## config.mk

```make
export PLATFORM = asap7
export DESIGN_NAME = dmem_arbiter
export DESIGN_NICKNAME = d
export VERILOG_FILES = /design/src/rtl/dmem_arbiter.sv
export SDC_FILE = /design/constraint.sdc
export NUM_CORES = 1
export LEC_CHECK = 0
export BUFFER_PORTS_ARGS = -buffer_cell BUFx4_ASAP7_75t_R
export CORE_UTILIZATION = 32
export CORNER = BC
export DETAILED_ROUTE_END_ITERATION = 8
export GPL_TIMING_DRIVEN = 1
export PLACE_DENSITY_LB_ADDON = 0.08
export SYNTH_ARGS = -nofsm -noshare
export SYNTH_HDL_FRONTEND = slang
export SYNTH_SLANG_ARGS = --single-unit
```

## constraint.sdc

```tcl
# times in ps, capacitances in fF
create_clock -name clk -period 240 [get_ports clk]
set_input_delay 24 -clock clk [delete_from_list [all_inputs] [get_ports clk]]
set_output_delay 24 -clock clk [all_outputs]
set_load 0.5 [all_outputs]
```

## src/rtl/dmem_arbiter.sv

```systemverilog
// Weighted round-robin arbiter sharing one synchronous-read data-memory port
// between requesters A and B. Optional lock support: define DMEM_ARB_LOCK_EN.
module dmem_arbiter #(
    parameter int unsigned WEIGHT_A = 1,
    parameter int unsigned WEIGHT_B = 1
) (
    input  logic        clk,
    input  logic        reset,
`ifdef DMEM_ARB_LOCK_EN
    input  logic        a_lock,
    input  logic        b_lock,
`endif
    input  logic        a_req,
    input  logic [31:0] a_addr,
    input  logic [3:0]  a_wmask,
    input  logic [31:0] a_wdata,
    output logic        a_gnt,
    output logic        a_rvalid,
    output logic [31:0] a_rdata,
    input  logic        b_req,
    input  logic [31:0] b_addr,
    input  logic [3:0]  b_wmask,
    input  logic [31:0] b_wdata,
    output logic        b_gnt,
    output logic        b_rvalid,
    output logic [31:0] b_rdata,
    output logic [31:0] mem_addr,
    output logic [3:0]  mem_wmask,
    output logic [31:0] mem_wdata,
    input  logic [31:0] mem_data
);

    localparam logic [4:0] WA = (WEIGHT_A == 0) ? 5'd1 : 5'(WEIGHT_A);
    localparam logic [4:0] WB = (WEIGHT_B == 0) ? 5'd1 : 5'(WEIGHT_B);

    logic       prio;
    logic [3:0] cnt;
    logic       owner_q;
    logic       vld_q;
    logic       eff_prio;
    logic       contended;
    logic       any_gnt;
    logic [4:0] cnt_inc;
    logic [4:0] w_sel;

`ifdef DMEM_ARB_LOCK_EN
    logic lock_q;
    logic lock_own;
    logic lock_hold;

    assign lock_hold = lock_q && (lock_own ? b_lock : a_lock);
    // A lock released this cycle hands priority straight to the other side
    assign eff_prio  = (lock_q && !lock_hold) ? ~lock_own : prio;
`else
    assign eff_prio  = prio;
`endif

    assign contended = a_req && b_req;
    assign any_gnt   = a_gnt || b_gnt;
    assign cnt_inc   = {1'b0, cnt} + 5'd1;
    assign w_sel     = b_gnt ? WB : WA;

    always_comb begin
        a_gnt = 1'b0;
        b_gnt = 1'b0;
        if (!reset) begin
`ifdef DMEM_ARB_LOCK_EN
            if (lock_hold) begin
                a_gnt = a_req && !lock_own;
                b_gnt = b_req && lock_own;
            end else
`endif
            begin
                if (contended) begin
                    a_gnt = !eff_prio;
                    b_gnt = eff_prio;
                end else begin
                    a_gnt = a_req;
                    b_gnt = b_req;
                end
            end
        end
    end

    // Idle port issues a harmless read at A's address
    assign mem_addr  = b_gnt ? b_addr : a_addr;
    assign mem_wdata = b_gnt ? b_wdata : a_wdata;
    assign mem_wmask = a_gnt ? a_wmask : (b_gnt ? b_wmask : 4'd0);

    always_ff @(posedge clk or posedge reset) begin
        if (reset) begin
            prio    <= 1'b0;
            cnt     <= 4'd0;
            owner_q <= 1'b0;
            vld_q   <= 1'b0;
`ifdef DMEM_ARB_LOCK_EN
            lock_q   <= 1'b0;
            lock_own <= 1'b0;
`endif
        end else begin
            vld_q <= any_gnt;
            if (any_gnt) begin
                owner_q <= b_gnt;
            end
`ifdef DMEM_ARB_LOCK_EN
            if (!lock_hold) begin
                if (a_gnt && a_lock) begin
                    lock_q   <= 1'b1;
                    lock_own <= 1'b0;
                end else if (b_gnt && b_lock) begin
                    lock_q   <= 1'b1;
                    lock_own <= 1'b1;
                end else begin
                    lock_q   <= 1'b0;
                end
            end
            if (any_gnt && !lock_hold) begin
`else
            if (any_gnt) begin
`endif
                if (contended && cnt_inc != w_sel) begin
                    cnt  <= cnt_inc[3:0];
                    prio <= b_gnt;
                end else begin
                    cnt  <= 4'd0;
                    prio <= a_gnt;
                end
            end
        end
    end

    assign a_rvalid = vld_q && !owner_q;
    assign b_rvalid = vld_q && owner_q;
    assign a_rdata  = mem_data;
    assign b_rdata  = mem_data;

endmodule

```

==> flow_summary.json, run 1 <==
{
  "status": "completed",
  "peakVddDrop_v": 0.00327,
  "routed_wl_um": 1000,
  "htree_levels": 1,
  "port-buffer-count": 211,
  "core_region_area_um2": 76.0,
  "netlist_area_um2": 25.2,
  "cts-root-buf": "BUFx2",
  "r2r_slack_ps": 87,
  "r2r_cells": 4,
  "leakage_nw": 29.6,
  "syn_area_per_cell_um2": 0.0942,
  "ys_ff_latch": 7,
  "setup_tns_ps": 0,
  "cts.path.max_buffers": 2,
  "wl_m3_um": 393,
  "grt.total_usage_pct": 10.1,
  "critPathCaptureType": "primary output",
  "final_max_slew_viol_count": 0,
  "drive_gt1_share_pct": 82.3,
  "grt_max_degree": 66,
  "grt-ovfl-total": 0,
  "die_x_um": 10.9,
  "antenna_left": 0,
  "crit_path_start_kind": "flip-flop",
  "std_cell_rows": 32,
  "gp_congestion": 0.555,
  "vias": 2829,
  "hold_buffers": 0,
  "hpwl_um": 868,
  "worst_pin_slew_ps": 68.0,
  "clock-sinks": 7,
  "cts_tree": "done",
  "fin_nets": 585,
  "drt-pass1-iter-count": 2,
  "layout_min_cycle_time_ps": 230,
  "grt_pass1_wl_um": 1520,
  "synthCells": 267,
  "maxCapViolations": 0,
  "holdCritPathClass": "in -> async",
  "worstSetupPathType": "reg -> out",
  "antenna_cells": 0,
  "yosysWarningCount": 1,
  "skew_ps": 1.84,
  "wl_per_cell_um": 2.10,
  "critPathMaxFanout": 52,
  "utilization_pct": 57.3,
  "grt_pass1_vias": 2752,
  "crit_arrival_ps": 206,
  "first_iter_violations": 37,
  "rsz0062_at_grt": "no",
  "numCtsBuffers": 3,
  "power_density_nw_per_um2": 10100,
  "wl_m4_um": 148,
  "initial_core_util_pct": 33.1,
  "timing.fmax_mhz": 4340,
  "die_area_um2": 118,
  "rr_startpoint": "cnt[0]$_DFFE_PP0P_",
  "io_pins": 308,
  "crit_required_ps": 216,
  "insertion_delay_ps": 28,
  "final-hold-violation-count": 0,
  "drc": 0,
  "setup_violations": 0,
  "synthDistinctLibCells": 21,
  "finalPower_uw": 442,
  "num-fill-cells": 401,
  "fin_crit_sh_pct": 96.0,
  "synthToLayoutAreaGrowth_pct": 73.3,
  "synth_seq_area_share_pct": 10.6,
  "wl_m2_um": 310,
  "clkTransAtPathRegs_ps": 13,
  "via_per_inst": 5.94,
  "r2r-end": "eff_prio$_DFFE_PP0P_",
  "die_y_um": 10.9,
  "relSlewSlack_pct": 78.7
}
-- synthesized netlist by cell type (all sizes together) --
cell type	number	share of area (%)
OR4	1	0.41
OAI21	6	2.8
AO21	67	26
BUF	80	25
OR3	4	1.4
AND4	2	0.81
NAND2	1	0.35
OAI22	1	0.58
AO22	1	0.52
NOR2	6	2.1
TIEHI	1	0.17
INV	12	2.2
OA21	7	2.8
OA211	1	0.46
DFFASRHQN	7	11
OR2	1	0.35
AND2	69	24
-- state kept, by name (all words and copies together) (netlist names) --
register  cells
cnt           4
eff_prio      1
owner_q       1
vld_q         1
-- kinds of logic after synthesis --
logic type             Yosys count  synth area share, %
buffers and inverters           92                 27.1
flip-flops                       7                 10.6
AND/OR/NAND/NOR                 84                 29.4
other                            1                0.174
AO/OA/AOI/OAI                   83                 32.8
-- timing repair --
item                                    in CTS  in global routing
setup buffers                                0                  1
endpoints found under the setup margin       0                 57
gates resized for setup                      0                  3
-- worst max-delay path: stages, from the launching register on --
cell and delay (ps):
DFFASRHQNx1 42, AND2x2 18, OR3x1 26, INVx2 9, BUFx10 23, AND2x2 22
AO21x2 11, BUFx4 17
-- placed cells by master (no fill, tap or decap) --
master	synthesis	final
BUFx3	4	2
BUFx10	0	2
OA21x2	7	7
OR2x2	1	1
AND2x2	69	69
OAI21x1	6	6
NOR2x1	6	6
OR3x1	4	4
AO22x1	1	1
OAI22x1	1	1
INVx1	10	10
AND4x1	2	2
OA211x2	1	1
AO21x2	40	40
BUFx12	0	1
TIEHIx1	1	7
BUFx4	0	211
AO21x1	27	27
NAND2x1	1	1
INVx2	2	2
OR4x1	1	1
BUFx2	71	3
DFFASRHQNx1	7	7
-- per-layer routing --
metal  up-vias  global-route usage, %  part of all wire (%)
M3         267                   17.3                    39
M5          48                   6.46                    13
M7           -                      0                     0
M4         161                   6.45                    15
M6           2                   2.04                   2.1
M2        1265                   18.7                    31
M1        1086                      -                     -
-- final cells by class --
type	instances	area (um^2)	area share [%]
tap	64	1.87	4.28
multi-input combinational	167	15.6	35.9
timing repair buffer	215	22.1	50.7
inverter	12	0.554	1.27
clock buffer	4	0.452	1.04
tie	7	0.306	0.702
sequential	7	2.65	6.09
-- power by group --
part | switching, mW | leakage (nW) | internal (mW)
registers | 0.0134 | 0.759 | 0.0471
logic | 0.0919 | 28.5 | 0.226
clock network | 0.0186 | 0.359 | 0.0445
total | 0.124 | 29.6 | 0.318
-- metrics by stage --
| step | hold WS, ps | setup slack (ps) | cells | area (um^2) |
|---|---|---|---|---|
| final | 7.11 | 9.53 | 476 | 43.6 |
| after global routing | 6.90 | 5.48 | 476 | 43.6 |
| after CTS | 6.96 | 1.71 | 475 | 43.4 |
| after detailed placement | 40.3 | 33.4 | 471 | 42.9 |
| after global placement | 39.8 | 34.1 | 471 | 42.9 |
| after floorplan | 21.7 | 60.5 | 273 | 25.4 |
-- worst max-delay path by stage --
stage                                    start            to  slack, ps  cells after the start
after floorplan           eff_prio$_DFFE_PP0P_  mem_addr[14]         60                      7
after global placement    eff_prio$_DFFE_PP0P_  mem_addr[19]         34                      7
after detailed placement  eff_prio$_DFFE_PP0P_  mem_addr[18]         33                      7
after CTS                 eff_prio$_DFFE_PP0P_  mem_addr[18]          2                      7
after global routing      eff_prio$_DFFE_PP0P_  mem_addr[19]          5                      5
final                     eff_prio$_DFFE_PP0P_  mem_wdata[5]         10                      7
Note: power is estimated with default switching activity, not from simulation.
==> run 2: changes to the inputs <==
--- a/config.mk
+++ b/config.mk
@@ -6,7 +6,9 @@
 export NUM_CORES = 1
 export LEC_CHECK = 0
 export BUFFER_PORTS_ARGS = -buffer_cell BUFx4_ASAP7_75t_R
-export CORE_UTILIZATION = 32
+export CELL_PAD_IN_SITES_DETAIL_PLACEMENT = 1
+export CELL_PAD_IN_SITES_GLOBAL_PLACEMENT = 1
+export CORE_UTILIZATION = 19
 export CORNER = BC
 export DETAILED_ROUTE_END_ITERATION = 8
 export GPL_TIMING_DRIVEN = 1
==> flow_summary.json, run 2 (synthesized netlist as in run 1, its figures left out) <==
{
  "status": "completed",
  "skew_ps": 0.808,
  "critPathCaptureType": "primary output",
  "fin_crit_sh_pct": 98.0,
  "final_max_slew_viol_count": 0,
  "crit_path_start_kind": "flip-flop",
  "gp_congestion": 0.564,
  "setup_tns_ps": 0,
  "r2r_slack_ps": 91,
  "leakage_nw": 29.5,
  "fin_cells": 497,
  "r2r_cells": 4,
  "vias": 2865,
  "antenna_cells": 0,
  "maxCapViolations": 0,
  "max_stage_delay_ps": 41,
  "drt-pass1-iter-count": 2,
  "utilization_pct": 34.0,
  "synthToLayoutAreaGrowth_pct": 75.4,
  "insertion_delay_ps": 34,
  "clock_power_share_pct": 12.0,
  "worstPathCellList": "AND2x2 -> OR3x1 -> INVx2 -> BUFx6f -> AND2x2 -> AO21x1 -> BUFx4",
  "grt_pass1_wl_um": 1540,
  "critPathLaunch": "eff_prio$_DFFE_PP0P_",
  "htree_levels": 1,
  "crit_path_end": "mem_wdata[27]",
  "crit_required_ps": 216,
  "fin_nets": 586,
  "critPathMaxFanout": 33,
  "critical_path_cell_count": 7,
  "relSlewSlack_pct": 81.8,
  "r2r-end": "owner_q$_DFFE_PP0P_",
  "wl_m3_um": 391,
  "timing.fmax_mhz": 4250,
  "num-fill-cells": 844,
  "grt_max_degree": 66,
  "power_density_nw_per_um2": 9770,
  "cpMostUsedCell": "AND2x2",
  "numCtsBuffers": 3,
  "drive_gt1_share_pct": 82.3,
  "critical_path_buf_inv_count": 3,
  "worstSetupPathType": "reg -> out",
  "cp_top_family": "simple AND/OR/NAND/NOR gates",
  "wl_m2_um": 376,
  "power_switching_share_pct": 28.6,
  "rsz0062_at_grt": "no",
  "clock-sinks": 7,
  "io_pins": 308,
  "peakVddDrop_v": 0.00178,
  "grt-ovfl-total": 0,
  "worst_pin_slew_ps": 58.3,
  "final-hold-violation-count": 0,
  "core_region_area_um2": 130,
  "regMostFlops": "cnt",
  "hpwl_um": 924,
  "slowest_stage": "DFFASRHQNx1",
  "final_common_cell": "BUFx4",
  "pwr-share-comb_pct": 73.9,
  "post-place-cells": 492,
  "setup_violations": 0,
  "first_iter_violations": 37,
  "grt_pass1_vias": 2842,
  "die_area_um2": 182,
  "layout_min_cycle_time_ps": 235,
  "largest_reg_flops": 4,
  "rr_startpoint": "eff_prio$_DFFE_PP0P_",
  "p_seq_share_pct": 14.0,
  "die_x_um": 13.5,
  "crit_arrival_ps": 211,
  "initial_core_util_pct": 19.4,
  "die_y_um": 13.5,
  "holdCritPathClass": "in -> async",
  "p_switching_uw": 123,
  "std_cell_rows": 42,
  "grt.total_usage_pct": 6.74,
  "port-buffer-count": 211,
  "routed_wl_um": 1070,
  "cts_tree": "done",
  "via_per_inst": 5.76,
  "drc": 0,
  "cts-root-buf": "BUFx4",
  "cts.path.max_buffers": 2,
  "cell_internal_pwr_uw": 308,
  "finalPower_uw": 431,
  "hold_buffers": 0,
  "wl_m4_um": 139,
  "clkTransAtPathRegs_ps": 10,
  "wl_per_cell_um": 2.16,
  "antenna_left": 0,
  "final_cell_mix": "BUFx4 (214), AND2x2 (69), AO21x2 (40)"
}
## run 2: per-stage QoR
stage                     setup slack (ps)  hold WS, ps  area [um^2]
final                                 4.72         3.29         44.1
after global routing                  1.40         4.35         44.1
after detailed placement              36.6         40.3         43.6
after CTS                             8.02         3.73         44.1
after global placement                37.8         40.0         43.6
after floorplan                       60.5         21.7         25.4
## run 2: power groups by stage
stage          registers [mW]  clock network [mW]  logic, mW
3_5_place_dp           0.0628                   0      0.317
5_1_grt                0.0618              0.0542      0.334
2_1_floorplan          0.0610                   0      0.169
6_report               0.0605              0.0519      0.319
4_1_cts                0.0607              0.0528      0.322
3_3_place_gp           0.0625                   0      0.317
## run 2: cell type report
| type | count | area, um^2 | share of cell area, % |
|---|---|---|---|
| clock buffers | 4 | 0.379 | 0.860 |
| inverters | 12 | 0.554 | 1.26 |
| multi-input cells | 167 | 15.6 | 35.5 |
| flip-flops and latches | 7 | 2.65 | 6.02 |
| well taps | 84 | 2.45 | 5.55 |
| tie cells | 7 | 0.306 | 0.694 |
| repair buffers | 216 | 22.1 | 50.1 |
## run 2: how the worst min path moves through the flow
stage / startpoint / to / slack (ps) / cells past startpoint
after floorplan: reset / cnt[0]$_DFFE_PP0P_ / 22 / 1
after global placement: cnt[3]$_DFFE_PP0P_ / cnt[3]$_DFFE_PP0P_ / 40 / 1
after detailed placement: cnt[3]$_DFFE_PP0P_ / cnt[3]$_DFFE_PP0P_ / 40 / 1
after CTS: reset / cnt[3]$_DFFE_PP0P_ / 4 / 2
after global routing: reset / eff_prio$_DFFE_PP0P_ / 4 / 2
final: reset / eff_prio$_DFFE_PP0P_ / 3 / 2
## run 2: metal layers
layer,global-route usage [%],up-vias,share of wire (%)
M3,11.4,256,36
M1,-,1088,-
M6,1.73,0,2.4
M5,3.99,51,13
M7,0,-,0
M4,3.58,183,13
M2,13.6,1287,35
## run 2: timing repair
item / CTS / global route
setup endpoints to repair: 5 / 41
resized for setup: 0 / 1
pin swaps: 0 / 1
setup buffers: 1 / 0
## run 2: worst register-to-register path, stage delays in order (launching register included)
cell         delay [ps]
DFFASRHQNx1          41
AND2x2               18
OR3x1                25
BUFx8                34
OAI21x1              16
==> run 3: changes to the inputs <==
--- a/config.mk
+++ b/config.mk
@@ -12,7 +12,7 @@
 export CORNER = BC
 export DETAILED_ROUTE_END_ITERATION = 8
 export GPL_TIMING_DRIVEN = 1
-export PLACE_DENSITY_LB_ADDON = 0.08
+export PLACE_DENSITY_LB_ADDON = 0.1
 export SYNTH_ARGS = -nofsm -noshare
 export SYNTH_HDL_FRONTEND = slang
 export SYNTH_SLANG_ARGS = --single-unit
==> flow_summary.json, run 3 (synthesized netlist as in run 1, its figures left out) <==
{
  "clkTransAtPathRegs_ps": 10,
  "wl_m4_um": 146,
  "grt.total_usage_pct": 6.81,
  "skew_ps": 1.32,
  "r2r_cells": 4,
  "rr_startpoint": "eff_prio$_DFFE_PP0P_",
  "drc": 0,
  "die_y_um": 13.5,
  "std_cell_rows": 42,
  "die_area_um2": 182,
  "initial_core_util_pct": 19.4,
  "cts.path.max_buffers": 2,
  "drive_gt1_share_pct": 82.7,
  "regMostFlops": "cnt",
  "status": "completed",
  "port-buffer-count": 211,
  "worst_pin_slew_ps": 48.0,
  "r2r_slack_ps": 84,
  "post-place-cells": 492,
  "cts_tree": "done",
  "power_density_nw_per_um2": 10300,
  "largest_reg_flops": 4,
  "antenna_cells": 0,
  "fin_ws_ps": 4.52,
  "fin_nets": 590,
  "numCtsBuffers": 3,
  "grt-ovfl-total": 0,
  "htree_levels": 1,
  "grt_pass1_vias": 2765,
  "crit_arrival_ps": 211,
  "crit_path_start_kind": "flip-flop",
  "holdCritPathClass": "in -> async",
  "relSlewSlack_pct": 85.0,
  "insertion_delay_ps": 35,
  "via_per_inst": 5.76,
  "rsz0062_at_grt": "yes",
  "worstSetupPathType": "reg -> out",
  "clock-sinks": 7,
  "cts-root-buf": "BUFx4",
  "core_region_area_um2": 130,
  "fin_crit_sh_pct": 98.1,
  "antenna_left": 0,
  "die_x_um": 13.5,
  "peakVddDrop_v": 0.00247,
  "num-fill-cells": 849,
  "final_max_slew_viol_count": 0,
  "grt_pass1_wl_um": 1550,
  "r2r-end": "owner_q$_DFFE_PP0P_",
  "maxCapViolations": 0,
  "critPathCaptureType": "primary output",
  "first_iter_violations": 27,
  "hpwl_um": 932,
  "place_ws_ps": 26.4,
  "wl_m3_um": 384,
  "final_common_cell": "BUFx4",
  "routed_wl_um": 1090,
  "setup_violations": 0,
  "drt-pass1-iter-count": 3,
  "wl_per_cell_um": 2.18,
  "grt_max_degree": 66,
  "vias": 2884,
  "layout_min_cycle_time_ps": 235,
  "final-hold-violation-count": 0,
  "critPathMaxFanout": 6,
  "leakage_nw": 30.2,
  "wl_m2_um": 405,
  "timing.fmax_mhz": 4250,
  "synthToLayoutAreaGrowth_pct": 78.0,
  "gp_congestion": 0.571,
  "io_pins": 308,
  "crit_required_ps": 216,
  "fin_cells": 501,
  "final_cell_mix": "BUFx4 (215), AND2x2 (69), AO21x2 (40)"
}
[run 3: how the worst max path moves through the flow]
stage,start,end,cells past startpoint
floorplan,eff_prio$_DFFE_PP0P_,mem_addr[14],7
global placement,eff_prio$_DFFE_PP0P_,mem_addr[17],7
detailed placement,eff_prio$_DFFE_PP0P_,mem_addr[10],7
CTS,eff_prio$_DFFE_PP0P_,mem_wdata[14],7
global route,eff_prio$_DFFE_PP0P_,mem_wdata[2],8
finish,eff_prio$_DFFE_PP0P_,mem_wdata[2],8
[run 3: critical path: stages, from the launching register on]
cell and delay [ps]:
DFFASRHQNx1 42, AND2x2 19, OR3x2 30, INVx3 12, BUFx3 18, BUFx3 14
AND2x2 14, AO21x2 11, BUFx4 17
[run 3: area by class of cell]
type / instances / area [um^2] / share of cell area, %
well taps: 84 / 2.45 / 5.47
inverters: 12 / 0.569 / 1.27
flip-flops and latches: 7 / 2.65 / 5.93
multi-input cells: 167 / 15.7 / 35.0
tie cells: 7 / 0.306 / 0.684
repair buffers: 220 / 22.6 / 50.5
clock buffers: 4 / 0.539 / 1.20
[run 3: power breakdown]
group          switching [mW]  leakage, nW  internal [mW]
combinational          0.0944         29.0          0.230
clock                  0.0184        0.457         0.0575
sequential             0.0134        0.759         0.0472
total                   0.126         30.2          0.334
[run 3: stage by stage]
stage	utilization, %	area [um^2]	TNS (ps)	power (mW)	hold slack (ps)
3_3_place_gp	33.6	43.6	0	0.379	40.0
4_1_cts	34.1	44.3	0	0.461	0.922
3_5_place_dp	33.6	43.6	0	0.379	40.3
6_report	34.5	44.8	0	0.461	1.35
5_1_grt	34.5	44.8	-30.3	0.480	1.24
2_1_floorplan	-	25.4	0	0.230	21.7
[run 3: routing by layer]
layer  global-route usage (%)  vias up  part of all wire [%]
M2                       14.8     1314                    37
M4                       3.58      172                    13
M5                       4.20       53                    12
M6                       1.31        2                   1.8
M3                       10.7      247                    35
M1                          -     1096                     -
M7                          0        -                     0
[run 3: repair_timing]
item	4_1_cts	5_1_grt
hold buffers	0	0
resized for setup	3	4
setup endpoints to repair	57	63
setup buffers	1	3
pin swaps	0	2
gates cloned	0	1
